**src/rtl/woble_ps_stepper.sv**
```systemverilog
// Dynamic phase-shift stepper for the wobble-clock MMCM: one psen per step, tracks signed position.
// Optional macro WOBLE_PS_STEP_LIMIT_EN adds a |ps_pos| <= MAX_POS guard and the limit_hit output.
module woble_ps_stepper #(
  parameter int unsigned POS_W          = 16,
  parameter int unsigned PSDONE_TIMEOUT = 64,
  parameter int unsigned STEP_GAP       = 2
`ifdef WOBLE_PS_STEP_LIMIT_EN
  ,
  parameter int unsigned MAX_POS        = 4096
`endif
) (
  input  logic                    sys_clk,
  input  logic                    rst_n,
  input  logic                    woble_clk_ps_data_flag,
  input  logic [13:0]             woble_clk_ps_data,
  output logic                    psen,
  output logic                    psincdec,
  input  logic                    psdone,
  output logic                    busy,
  output logic                    cmd_done,
  output logic                    cmd_drop,
  output logic                    ps_err,
`ifdef WOBLE_PS_STEP_LIMIT_EN
  output logic                    limit_hit,
`endif
  output logic signed [POS_W-1:0] ps_pos
);

  localparam int unsigned EXT_W = POS_W + 1;
  localparam int unsigned TMO_W = $clog2(PSDONE_TIMEOUT + 1);
  localparam int unsigned GAP_W = (STEP_GAP > 1) ? $clog2(STEP_GAP) : 1;
  localparam logic [TMO_W-1:0] TMO_LAST = TMO_W'(PSDONE_TIMEOUT - 1);
  localparam logic [GAP_W-1:0] GAP_LAST = GAP_W'((STEP_GAP > 0) ? STEP_GAP - 1 : 0);

  typedef enum logic [1:0] {IDLE, ISSUE, WAIT_DONE, GAP} state_t;

  state_t                   state_q, state_nxt;
  logic                     dir_q, dir_nxt;
  logic [POS_W-1:0]         rem_q, rem_dec, cmd_cnt;
  logic signed [POS_W-1:0]  pos_q, pos_nxt;
  logic signed [EXT_W-1:0]  pos_ext, pos_abs;
  logic [TMO_W-1:0]         tmo_q;
  logic [GAP_W-1:0]         gap_q;
  logic                     strobe_ok, home, cmd_dir, step_done, timeout, gap_end, over;
  logic                     go_issue, fin, lim;
  logic                     psen_d, psincdec_d, busy_d, done_d, drop_d, err_d, lim_d;

  // Command decode and per-step datapath values
  always_comb begin
    strobe_ok = woble_clk_ps_data_flag & ~busy;
    home      = woble_clk_ps_data[12];
    pos_ext   = EXT_W'(pos_q);
    pos_abs   = pos_q[POS_W-1] ? -pos_ext : pos_ext;
    cmd_dir   = home ? pos_q[POS_W-1] : woble_clk_ps_data[13];
    cmd_cnt   = home ? POS_W'(pos_abs) : POS_W'(woble_clk_ps_data[11:0]);
    step_done = (state_q == WAIT_DONE) && psdone;
    timeout   = (state_q == WAIT_DONE) && !psdone && (tmo_q == TMO_LAST);
    gap_end   = (state_q == GAP) && (gap_q == GAP_LAST);
    rem_dec   = rem_q - POS_W'(1);
    dir_nxt   = strobe_ok ? cmd_dir : dir_q;
    pos_nxt   = pos_q;
    if (step_done)
      pos_nxt = dir_q ? pos_q + POS_W'(1) : pos_q - POS_W'(1);
  end

`ifdef WOBLE_PS_STEP_LIMIT_EN
  localparam int unsigned LIM_W = POS_W + 2;
  localparam logic signed [LIM_W-1:0] LIM_HI = LIM_W'(MAX_POS);
  localparam logic signed [LIM_W-1:0] LIM_LO = -LIM_HI;
  logic signed [LIM_W-1:0] pos_lim;

  // Would the step about to be issued push |ps_pos| past MAX_POS
  always_comb begin
    pos_lim = LIM_W'(pos_nxt);
    over    = dir_nxt ? ((pos_lim + LIM_W'(1)) > LIM_HI) : ((pos_lim - LIM_W'(1)) < LIM_LO);
  end
`else
  assign over = 1'b0;
`endif

  always_ff @(posedge sys_clk or negedge rst_n) begin
    if (!rst_n) state_q <= IDLE;
    else        state_q <= state_nxt;
  end

  always_comb begin
    state_nxt = state_q;
    go_issue  = 1'b0;
    fin       = 1'b0;
    lim       = 1'b0;
    unique case (state_q)
      IDLE: begin
        if (strobe_ok) begin
          if (cmd_cnt == '0) fin = 1'b1;
          else               go_issue = 1'b1;
        end
      end
      ISSUE: state_nxt = WAIT_DONE;
      WAIT_DONE: begin
        if (psdone) begin
          if (rem_dec == '0) begin
            fin       = 1'b1;
            state_nxt = IDLE;
          end else if (STEP_GAP > 0) begin
            state_nxt = GAP;
          end else begin
            go_issue = 1'b1;
          end
        end else if (timeout) begin
          state_nxt = IDLE;
        end
      end
      GAP: if (gap_end) go_issue = 1'b1;
      default: state_nxt = IDLE;
    endcase
    // Every route into ISSUE passes the position guard
    if (go_issue) begin
      if (over) begin
        state_nxt = IDLE;
        fin       = 1'b1;
        lim       = 1'b1;
      end else begin
        state_nxt = ISSUE;
      end
    end
  end

  // busy stays high through the cmd_done cycle so a strobe there is dropped
  always_comb begin
    psen_d     = (state_nxt == ISSUE);
    psincdec_d = (state_nxt == ISSUE) ? dir_nxt : psincdec;
    busy_d     = (state_nxt != IDLE) | fin;
    done_d     = fin;
    drop_d     = woble_clk_ps_data_flag & busy;
    err_d      = timeout;
    lim_d      = lim;
  end

  always_ff @(posedge sys_clk or negedge rst_n) begin
    if (!rst_n) begin
      dir_q <= 1'b0;
      rem_q <= '0;
      pos_q <= '0;
      tmo_q <= '0;
      gap_q <= '0;
    end else begin
      dir_q <= dir_nxt;
      if (state_nxt == IDLE) rem_q <= '0;
      else if (strobe_ok)    rem_q <= cmd_cnt;
      else if (step_done)    rem_q <= rem_dec;
      pos_q <= pos_nxt;
      tmo_q <= (state_q == WAIT_DONE) ? tmo_q + TMO_W'(1) : '0;
      gap_q <= (state_q == GAP) ? gap_q + GAP_W'(1) : '0;
    end
  end

  always_ff @(posedge sys_clk or negedge rst_n) begin
    if (!rst_n) begin
      psen     <= 1'b0;
      psincdec <= 1'b0;
      busy     <= 1'b0;
      cmd_done <= 1'b0;
      cmd_drop <= 1'b0;
      ps_err   <= 1'b0;
    end else begin
      psen     <= psen_d;
      psincdec <= psincdec_d;
      busy     <= busy_d;
      cmd_done <= done_d;
      cmd_drop <= drop_d;
      ps_err   <= err_d;
    end
  end

`ifdef WOBLE_PS_STEP_LIMIT_EN
  always_ff @(posedge sys_clk or negedge rst_n) begin
    if (!rst_n) limit_hit <= 1'b0;
    else        limit_hit <= lim_d;
  end
`else
  logic unused_lim;
  assign unused_lim = lim_d;
`endif

  assign ps_pos = pos_q;

endmodule

```
**config.mk**
```make
export PLATFORM = asap7
export DESIGN_NAME = woble_ps_stepper
export DESIGN_NICKNAME = d
export VERILOG_FILES = /design/src/rtl/woble_ps_stepper.sv
export SDC_FILE = /design/constraint.sdc
export NUM_CORES = 1
export LEC_CHECK = 0
export ABC_AREA = 1
export BUFFER_PORTS_ARGS = -buffer_cell BUFx2_ASAP7_75t_R
export CORE_UTILIZATION = 35
export CORNER = TC
export CTS_CLUSTER_SIZE = 16
export DETAILED_ROUTE_END_ITERATION = 8
export HOLD_SLACK_MARGIN = 6.0
export PLACE_DENSITY_LB_ADDON = 0.08
export SLEW_MARGIN = 20
export SYNTH_ARGS = -nofsm -noshare
export SYNTH_HDL_FRONTEND = slang
export SYNTH_SLANG_ARGS = --single-unit
export TNS_END_PERCENT = 30
```
**constraint.sdc**
```tcl
# times in ps, capacitances in fF
create_clock -name sys_clk -period 475 [get_ports sys_clk]
set_input_delay 47.5 -clock sys_clk [delete_from_list [all_inputs] [get_ports sys_clk]]
set_output_delay 47.5 -clock sys_clk [all_outputs]
set_load 10 [all_outputs]
```
==> summary.txt, run 1 <==
Clocking
  • Library cell used as clock root buffer: BUFx4
  • Number of H-tree levels: 2
  • Worst-path clk slew: between 20 and 30 ps
  • TritonCTS clock tree: done
  • # clock sinks: 49
  • Largest buffer count on any clock path: 2
  • Number of clock buffers inserted by TritonCTS: 5
  • Insertion delay of the later-clocked pin in the worst-skew pair: roughly 61 ps
  • Number of cells upsized or downsized after cts: 0

Yosys
  • Most frequently used cell type in the post-synthesis netlist: INVx1
  • Largest family of logic cells by synthesized area: simple AND/OR/NAND/NOR gates
  • Adder-cell share of the synthesized area: less than 1%
  • XOR/XNOR Fraction of Synth Area: under 10%
  • Post-synthesis sequential area ratio: between 20% and 30%
  • Cell accounting for the most synthesized area: DFFASRHQNx1
  • Fraction of registers with async set/reset: between 90% and 100%
  • Unique cell type count in the Yosys netlist: 42
  • Synth area leaders: DFFASRHQNx1, AOI21x1, OAI21x1
  • Synthesis warning total: 1
  • Area share of the leading cell type in the synthesized netlist: a little over a quarter
  • Average footprint of a synthesized cell: approximately 0.12 µm²
  • Post-synth top flop: DFFASRHQNx1
  • Compound-Gate Fraction of Synth Area: between 20% and 30%
  • Number of instances in the synthesized netlist: approximately 560
  • Area of the mapped netlist: 69.0 µm²
  • Simple logic cell fraction of the synthesized area: around 29%
  • Commonest cells post-synth: INVx1, AOI21x1, DFFASRHQNx1
  • Synthesis-stage register bit count: 49

Place
  • Dpl cell area: 74.5 µm²
  • Minimum setup slack after placement: between 40 and 50 ps
  • Weighted congestion at the end of routability-driven global placement: roughly 0.56
  • IO Port Bufs: 39
  • Number of placed cells counting well taps: ~730
  • DP Wirelength: ~1200 µm

Routing
  • Remaining number of nets flagged by the antenna check after routing: 0
  • TritonRoute pass-1 iters: 4
  • Via-per-instance ratio: between 6 and 7
  • Remaining routing DRC violations: 0
  • Wirelength per Cell: just over 2 µm
  • DRT iter0 DRCs: around 110
  • Routed wire length: about 1500 µm
  • Via total after detailed routing: approximately 4800

Global routing
  • Congestion Overflow GR: 0
  • Number of global-route vias before repair: around 4500
  • Pin count of the biggest net entering global routing: 50
  • Global-route wire length before repair: ~2400 µm
  • GRT Overall Usage: 7.29%

Finish
  • Number of fillers in the final layout: approximately 1100
  • Area of all placed cells without fillers: around 76 µm²
  • Final non-filler cell total: approximately 740
  • Share of final-layout standard cells stronger than drive strength 1: between 20 and 30%
  • Final #Nets: ~650
  • Post-Route Utilization: roughly 40%
  • Number of antenna cells inserted: 0
  • Relative area change from synthesis to final layout: 10.3%

Setup path
  • Worst Reg2Reg Path Length in Cells: 12
  • Critical Path RT: between 500 and 600 ps
  • Maximum fanout along the worst path: 18
  • Reg2Reg Setup Slack: 40 ps
  • Setup crit end kind: flip-flop
  • Worst setup path category: reg -> reg
  • Worst Path Arrival: approximately 470 ps
  • Critical path startpoint category: flip-flop
  • Origin of the critical flop-to-flop path: ps_pos[15]
  • FF-to-FF End: busy

STA
  • Fmax: around 2.3 GHz
  • Slew of the pin with the lowest slew margin: between 100 and 150 ps
  • Number of hold-slack violations in the final timing report: 0
  • Setup WS post-layout: between 40 and 50 ps
  • Setup repair after global routing missed its margin: false
  • Tmin final: approximately 430 ps
  • Total of endpoints with negative setup slack in the final report: 0
  • Clock tree skew after final layout: around 4.7 ps
  • Total Neg Setup Slack: 0 ps
  • Max-slew violation count: 0
  • Final cycle utilization of the critical path: 91.5%
  • Worst hold slack after final layout: 10.5 ps
  • Relative slew margins: between 50% and 60%

Die
  • Initial standard-cell utilization of the core: ~36%
  • # IOs: 40
  • Total number of placement rows: 51
  • Die width: approximately 16 µm
  • Area of the core: a little under 200 µm²
  • Overall die area: about 260 µm²
  • Die height: ~16 µm

Power
  • Power density over the cells: around 17000 mW/mm²
  • VDD IR max: between 3000 and 4000 µV
  • P_leak: ~52 nW
  • Total chip power: ~1.3 mW

Job
  • # Max-Cap Violations: 0

Outcome
  • Outcome: completed

Hold path
  • Min-delay worst type: in -> async
[how the worst max path moves through the flow]
stage,startpoint,to,slack [ps],cells after the start
finish,ps_pos[15],busy,40,12
global route,ps_pos[15],busy,20,12
CTS,ps_pos[15],busy,38,12
detailed placement,ps_pos[15],busy,46,12
global placement,ps_pos[15],busy,54,12
floorplan,ps_pos[13],rem_q[14],94,13
[cell type report]
| type | count | area, µm² | share of cell area (%) |
|---|---|---|---|
| clock buffers | 6 | 0.714 | 0.939 |
| multi-input cells | 393 | 43.2 | 56.8 |
| flip-flops and latches | 49 | 18.6 | 24.4 |
| inverters | 84 | 3.95 | 5.19 |
| tie cells | 49 | 2.14 | 2.82 |
| repair buffers | 52 | 4.42 | 5.80 |
| clock inverters | 2 | 0.146 | 0.192 |
| well taps | 102 | 2.97 | 3.91 |
[power breakdown]
group | total (mW) | internal [mW] | switching, mW
registers | 0.248 | 0.167 | 0.0811
logic | 0.955 | 0.383 | 0.572
clock network | 0.0727 | 0.0298 | 0.0429
total | 1.28 | 0.580 | 0.696
[timing repair]
item,in CTS,in global routing
setup buffers,0,0
hold buffers,0,2
endpoints found under the hold margin,0,10
[flip-flops by register name, indices dropped and copies added (netlist names)]
signal    cells
ps_err        1
psen          1
cmd_done      1
psincdec      1
tmo_q         7
dir_q         1
state_q       2
ps_pos       16
rem_q        16
gap_q         1
cmd_drop      1
busy          1
[critical path: stages (launching register included)]
cell and delay, ps:
DFFASRHQNx1 106, INVx5 45, OAI21x1 42, NAND2x1 27
AOI21x1 20, NAND2x1 20, NOR2x1 19, NAND2x2 19
NOR2x2 13, NAND3x1 14, AOI21x1 12, BUFx3 43
NAND3x1 27
[cell usage in the layout (no fill, tap or decap), drive strengths merged]
| master | synthesis | routed |
|---|---|---|
| TIEHI | 1 | 49 |
| AND3 | 26 | 26 |
| OAI22 | 2 | 2 |
| FA | 1 | 1 |
| XNOR2 | 13 | 13 |
| AO221 | 3 | 3 |
| NAND2 | 50 | 50 |
| AND2 | 41 | 41 |
| OA21 | 17 | 17 |
| OAI21 | 38 | 38 |
| AOI221 | 1 | 1 |
| AO22 | 2 | 2 |
| INV | 84 | 86 |
| DFFASRHQN | 49 | 49 |
| AOI22 | 3 | 3 |
| NOR2 | 55 | 55 |
| AND4 | 2 | 2 |
| OR3 | 8 | 8 |
| OR4 | 4 | 4 |
| NAND3 | 10 | 10 |
| AO32 | 3 | 3 |
| AOI211 | 2 | 2 |
| OA211 | 3 | 3 |
| BUF | 31 | 58 |
| NOR3 | 4 | 4 |
| AO21 | 33 | 33 |
| OA22 | 3 | 3 |
| XOR2 | 17 | 17 |
| AOI21 | 52 | 52 |
[layer usage]
metal / routed length, µm / GRT usage (%)
M3: 795 / 15.6
M5: 41 / 1.71
M2: 627 / 16.4
M6: 0 / 0
M4: 63 / 1.47
M7: 0 / 0
[cells by family (layout without fill, tap and decap cells)]
logic type	Yosys count	after routing
compound gates	162	162
flops	49	49
xor+xnor	30	30
simple gates	200	200
buf+inv	115	144
fa+ha+maj	1	1
other cells	1	49
(Power assumes the default switching activity.)
==> run 2, diff against run 1 <==
==> constraint.sdc (replaced) <==
# times in ps, capacitances in fF
create_clock -name sys_clk -period 390 [get_ports sys_clk]
set_input_delay 39 -clock sys_clk [delete_from_list [all_inputs] [get_ports sys_clk]]
set_output_delay 39 -clock sys_clk [all_outputs]
set_load 10 [all_outputs]
==> run 2 against run 1 <==
Effect of this change:
- first-iteration DRC count is 25% lower
- non-clock buffer count increased by 35
- design area is 4.5% higher
- via count up 3.8%
- maximum frequency up 16%
- total power up 31%
- critical path type unchanged
- largest cell class unchanged
==> summary.txt, run 2 (same netlist as run 1, synthesis figures left out) <==
Clocking
  • # clock sinks: 49 (unchanged)
  • TritonCTS clock tree: done
  • Number of H-tree levels: 2 (unchanged)
  • Insertion delay of the later-clocked pin in the worst-skew pair: 62 ps (about the same)
  • Number of clock buffers inserted by TritonCTS: 5 (unchanged)
  • Library cell used as clock root buffer: BUFx4
  • Largest buffer count on any clock path: 2 (unchanged)
  • Worst-path clk slew: 30 ps (about the same)

Setup path
  • Critical Path RT: 435 ps (-80 ps)
  • Worst Reg2Reg Path Length in Cells: 13 (+1)
  • Ordered list of cells on the worst path: AND2x2 -> NAND2x2 -> NOR2x2 -> NAND2x1 -> NOR2x1 -> NAND2x2 -> NOR2x1 -> NAND2x1 -> AOI21x1 -> OAI21x1 -> AOI21x1 -> BUFx6f -> AOI21x1
  • Maximum fanout along the worst path: 8 (-10)
  • Most repeated library cell on the critical path: AOI21x1
  • Delay of the slowest cell on the worst path: 70 ps (-36 ps)
  • Worst Path Arrival: 420 ps (-54 ps)
  • Critical path startpoint category: flip-flop
  • Reg2Reg Setup Slack: 15 ps (-25 ps)
  • Cell class contributing the biggest share of worst-path delay: simple AND/OR/NAND/NOR gates
  • Setup crit end kind: flip-flop
  • Cell type of the slowest stage on the worst timing path: DFFASRHQNx1
  • Count of buffering cells on the critical path with inverters included: 1 (-1)
  • Worst setup path category: reg -> reg
  • Origin of the critical flop-to-flop path: rem_q[1]
  • FF-to-FF End: rem_q[1]

Routing
  • Via-per-instance ratio: 6.44 (-0.77%)
  • Remaining routing DRC violations: 0 (unchanged)
  • Routed wire length on M4: 67 µm (+6.3%)
  • TritonRoute pass-1 iters: 4 (unchanged)
  • Remaining number of nets flagged by the antenna check after routing: 0 (unchanged)
  • M3 layer wire length in the routed design: 828 µm (+4.2%)
  • M2 Routed Length: 648 µm (+3.3%)
  • Routed wire length: 1580 µm (+3.5%)
  • Wirelength per Cell: 2.05 µm (-1.0%)
  • DRT iter0 DRCs: 80 (-25%)
  • Via total after detailed routing: 4964 (+3.8%)

Outcome
  • Outcome: completed

STA
  • Relative slew margins: 67.2% (+10 points)
  • Total of endpoints with negative setup slack in the final report: 0 (unchanged)
  • Slew of the pin with the lowest slew margin: 105 ps (-33.1 ps)
  • Setup repair after global routing missed its margin: false
  • Number of hold-slack violations in the final timing report: 0 (unchanged)
  • Clock tree skew after final layout: 5.70 ps (+1.04 ps)
  • Tmin final: 375 ps (-59.6 ps)
  • Final cycle utilization of the critical path: 96.2% (+4.7 points)
  • Max-slew violation count: 0 (unchanged)
  • Fmax: 2.67 GHz (+16%)

Global routing
  • Congestion Overflow GR: 0 (unchanged)
  • Global-route wire length before repair: 2480 µm (+4.4%)
  • Pin count of the biggest net entering global routing: 50 (unchanged)
  • Number of global-route vias before repair: 4685 (+4.4%)
  • GRT Overall Usage: 7.60% (+0.30 points)

Place
  • Number of placed cells counting well taps: 745 (+2.8%)
  • IO Port Bufs: 39 (unchanged)
  • Dpl cell area: 76.4 µm² (+2.5%)
  • DP Wirelength: 1250 µm (+3.2%)
  • Weighted congestion at the end of routability-driven global placement: 0.574 (+1.6%)

Finish
  • Final non-filler cell total: 771 (+4.6%)
  • Storage element area: 18.6 µm² (unchanged)
  • Most common cell after layout, fill and taps aside: INVx1
  • Number of antenna cells inserted: 0 (unchanged)
  • Number of fillers in the final layout: 1071 (+1.4%)
  • Area occupied by multi-input gates: 43.3 µm² (+0.14%)
  • Commonest cells after routing, fill and taps aside: INVx1, AOI21x1, DFFASRHQNx1, TIEHIx1, NOR2x1
  • Relative area change from synthesis to final layout: 15.2%
  • Share of final-layout standard cells stronger than drive strength 1: 33.2% (+3.7 points)
  • Area of all placed cells without fillers: 79.5 µm² (+4.5%)
  • Final #Nets: 688 (+5.4%)

Die
  • Overall die area: 257 µm² (unchanged)
  • Die height: 16.0 µm (unchanged)
  • Area of the core: 193 µm² (unchanged)
  • Die width: 16.0 µm (unchanged)
  • # IOs: 40 (unchanged)
  • Initial standard-cell utilization of the core: 35.8% (unchanged)
  • Total number of placement rows: 51 (unchanged)

Job
  • # Max-Cap Violations: 0 (unchanged)

Hold path
  • Min-delay worst type: in -> async

Power
  • Power density over the cells: 21000 mW/mm² (+25%)
  • Total chip power: 1.67 mW (+31%)
  • P_leak: 57.1 nW (+9.3%)
  • VDD IR max: 3900 µV (+18%)
run 2: where the power goes:
part	total [mW]	leakage (nW)	switching, mW	internal (mW)
combinational	1.32	48.3	0.761	0.555
clock	0.0867	0.981	0.0514	0.0353
sequential	0.268	7.76	0.0641	0.204
run 2: repair_timing:
item,4_1_cts,5_1_grt
gates cloned,0,1
pin swaps,0,3
setup buffers,1,11
endpoints found under the hold margin,2,9
endpoints found under the setup margin,16,17
gates resized for setup,0,4
hold buffers,2,2
run 2: layout make-up:
class / count / share of cell area (%)
clock inverters: 1 / 0.0916
flip-flops and latches: 49 / 23.4
multi-input cells: 393 / 54.4
well taps: 102 / 3.74
repair buffers: 87 / 9.88
clock buffers: 6 / 0.898
inverters: 84 / 4.97
tie cells: 49 / 2.69
run 2: layer usage:
metal | up-vias | part of all wire (%) | GRT usage [%]
M1 | 1974 | - | -
M2 | 2795 | 41 | 17.3
M3 | 159 | 52 | 16.2
M4 | 36 | 4.2 | 1.48
M5 | 0 | 2.4 | 1.73
M6 | 0 | 0 | 0
M7 | - | 0 | 0
run 2: how the worst max path moves through the flow:
stage / slack [ps] / from / depth (start not counted) / to
6_report: 15 / rem_q[1] / 13 / rem_q[1]
5_1_grt: 0.4 / rem_q[1] / 13 / rem_q[1]
4_1_cts: 5 / ps_pos[0] / 13 / rem_q[1]
3_5_place_dp: -5 / ps_pos[15] / 12 / rem_q[14]
3_3_place_gp: -0.8 / ps_pos[15] / 12 / rem_q[14]
2_1_floorplan: 9 / ps_pos[13] / 13 / rem_q[14]
run 2: tightest hold or removal path, cell delays in order:
cell	delay, ps
BUFx2	13
BUFx2	24
BUFx12f	23
run 2: stage by stage:
step	TNS (ps)	hold WS, ps	utilization, %	setup WS [ps]
after floorplan	0	17.8	-	9.31
after global placement	-1.36	67.8	39.7	-0.848
after detailed placement	-43.4	68.1	39.7	-5.08
after CTS	0	18.2	40.2	4.99
after global routing	0	6.34	41.3	0.350
final	0	7.51	41.3	14.8
==> run 3, diff against run 2 <==
--- a/config.mk
+++ b/config.mk
@@ -7,12 +7,14 @@
 export LEC_CHECK = 0
 export ABC_AREA = 1
 export BUFFER_PORTS_ARGS = -buffer_cell BUFx2_ASAP7_75t_R
+export CORE_ASPECT_RATIO = 0.7
 export CORE_UTILIZATION = 35
 export CORNER = TC
 export CTS_CLUSTER_SIZE = 16
 export DETAILED_ROUTE_END_ITERATION = 8
 export HOLD_SLACK_MARGIN = 6.0
 export PLACE_DENSITY_LB_ADDON = 0.08
+export RECOVER_POWER = 100
 export SLEW_MARGIN = 20
 export SYNTH_ARGS = -nofsm -noshare
 export SYNTH_HDL_FRONTEND = slang
==> run 3 against run 2 <==
Effect of this change:
- utilization is 1.0 points lower
- first-iteration DRC count is 30% higher
- total power is 1.0% lower
- flip-flop and latch count stayed put
- global-route usage is 0.40 points higher
- critical path depth is 1 lower
- worst setup slack worse by 0.85 ps
- largest power group unchanged
==> summary.txt, run 3 (same netlist as run 1, synthesis figures left out) <==
Finish
  • Number of antenna cells inserted: 0 (unchanged)
  • Commonest cells after routing, fill and taps aside: INVx1, AOI21x1, BUFx2
  • Number of fillers in the final layout: 1044 (-2.5%)
  • Final #Nets: 682 (-0.87%)
  • Final non-filler cell total: 750 (-2.7%)
  • Most common cell after layout, fill and taps aside: INVx1
  • Post-Route Utilization: 40.3% (-1.0 points)
  • Area of all placed cells without fillers: 78.3 µm² (-1.5%)
  • Relative area change from synthesis to final layout: 13.5%
  • Share of final-layout standard cells stronger than drive strength 1: 32.5% (-0.65 points)

Setup path
  • Worst setup path endpoint: ps_pos[15]
  • FF-to-FF End: ps_pos[15]
  • Setup crit end kind: flip-flop
  • Critical Path RT: 436 ps (about the same)
  • Worst setup path category: reg -> reg
  • Reg2Reg Setup Slack: 14 ps (about the same)
  • Critical path startpoint category: flip-flop
  • Maximum fanout along the worst path: 18 (+10)
  • Worst Path Arrival: 422 ps (+2 ps)
  • Worst Reg2Reg Path Length in Cells: 12 (-1)
  • Origin of the critical flop-to-flop path: dir_q
  • Source of the critical timing path: dir_q

Routing
  • M3 layer wire length in the routed design: 678 µm (-18%)
  • DRT iter0 DRCs: 104 (+30%)
  • TritonRoute pass-1 iters: 3 (-1)
  • Routed wire length on M4: 127 µm (+90%)
  • Remaining number of nets flagged by the antenna check after routing: 0 (unchanged)
  • Remaining routing DRC violations: 0 (unchanged)
  • Routed wire length: 1700 µm (+7.3%)
  • Via-per-instance ratio: 6.98 (+8.4%)
  • Via total after detailed routing: 5232 (+5.4%)
  • M2 Routed Length: 873 µm (+35%)
  • Wirelength per Cell: 2.26 µm (+10%)

Clocking
  • Worst-path clk slew: 32 ps (+2 ps)
  • TritonCTS clock tree: done
  • Number of clock buffers inserted by TritonCTS: 5 (unchanged)
  • Library cell used as clock root buffer: BUFx4
  • # clock sinks: 49 (unchanged)
  • Insertion delay of the later-clocked pin in the worst-skew pair: 62 ps (about the same)
  • Number of H-tree levels: 2 (unchanged)
  • Largest buffer count on any clock path: 2 (unchanged)

Die
  • Die width: 18.8 µm (+17%)
  • Area of the core: 194 µm² (+0.92%)
  • Overall die area: 258 µm² (+0.35%)
  • # IOs: 40 (unchanged)
  • Total number of placement rows: 43 (-16%)
  • Initial standard-cell utilization of the core: 35.5% (-0.33 points)
  • Die height: 13.8 µm (-14%)

Global routing
  • Pin count of the biggest net entering global routing: 50 (unchanged)
  • Congestion Overflow GR: 0 (unchanged)
  • GRT Overall Usage: 8.00% (+0.40 points)
  • Number of global-route vias before repair: 4574 (-2.4%)
  • Global-route wire length before repair: 2570 µm (+3.4%)

Power
  • Power density over the cells: 21100 mW/mm² (+0.49%)
  • Total chip power: 1.65 mW (-1.0%)
  • P_leak: 55.5 nW (-2.7%)
  • VDD IR max: 6440 µV (+65%)

STA
  • Worst hold slack after final layout: 11.6 ps (+4.12 ps)
  • Total of endpoints with negative setup slack in the final report: 0 (unchanged)
  • Total Neg Setup Slack: 0 ps (unchanged)
  • Slew of the pin with the lowest slew margin: 117 ps (+11.9 ps)
  • Number of hold-slack violations in the final timing report: 0 (unchanged)
  • Setup repair after global routing missed its margin: true
  • Setup WS post-layout: 13.9 ps (-0.852 ps)
  • Tmin final: 376 ps (+0.852 ps)
  • Relative slew margins: 63.5% (-3.7 points)
  • Clock tree skew after final layout: 4.59 ps (-1.11 ps)
  • Max-slew violation count: 0 (unchanged)
  • Final cycle utilization of the critical path: 96.4% (+0.22 points)
  • Fmax: 2.66 GHz (-0.23%)

Place
  • Minimum setup slack after placement: -0.380 ps (+4.70 ps)
  • Dpl cell area: 76.0 µm² (-0.57%)
  • IO Port Bufs: 39 (unchanged)
  • DP Wirelength: 1340 µm (+7.4%)
  • Number of placed cells counting well taps: 728 (-2.3%)
  • Weighted congestion at the end of routability-driven global placement: 0.582 (+1.4%)

Hold path
  • Min-delay worst type: in -> async

Outcome
  • Outcome: completed

Job
  • # Max-Cap Violations: 0 (unchanged)
run 3: power breakdown:
group | internal, mW | switching [mW]
registers | 0.203 | 0.0654
logic | 0.527 | 0.763
clock network | 0.0372 | 0.0567
total | 0.767 | 0.885
run 3: area by class of cell:
| cell class | instances | area (µm²) | area share, % |
|---|---|---|---|
| Multi-Input combinational cell | 393 | 43.3 | 55.3 |
| Sequential cell | 49 | 18.6 | 23.7 |
| Timing Repair Buffer | 81 | 6.77 | 8.64 |
| Inverter | 84 | 3.92 | 5.01 |
| Tap cell | 86 | 2.51 | 3.20 |
| Tie cell | 49 | 2.14 | 2.74 |
| Clock buffer | 6 | 0.714 | 0.912 |
| Clock inverter | 2 | 0.394 | 0.503 |
run 3: worst min path at each step:
stage and endpoint:
2_1_floorplan busy, 3_3_place_gp gap_q, 3_5_place_dp gap_q, 4_1_cts rem_q[0]
5_1_grt ps_pos[3], 6_report ps_pos[3]
run 3: routing by layer:
layer | share of wire, % | vias up | global-route usage (%)
M1 | - | 1963 | -
M2 | 51 | 2990 | 23.7
M3 | 40 | 258 | 12.7
M4 | 7.5 | 21 | 2.08
M5 | 1.1 | 0 | 1.03
M6 | 0 | 0 | 0
M7 | 0 | - | 0
run 3: worst max-delay path: stages, from the launching register on:
cell	delay, ps
DFFASRHQNx1	80
BUFx6f	36
XNOR2x2	46
INVx1	13
NOR2x1	14
AND2x2	24
INVx1	10
OAI22x1	18
NAND2x1	23
AOI21x1	17
AOI21x1	17
OAI21x1	16
XOR2x2	35
run 3: what timing repair did:
item | CTS | global route
setup buffers | 0 | 8
endpoints found under the hold margin | 2 | 11
hold buffers | 2 | 2
endpoints found under the setup margin | 0 | 19
resized for setup | 0 | 2
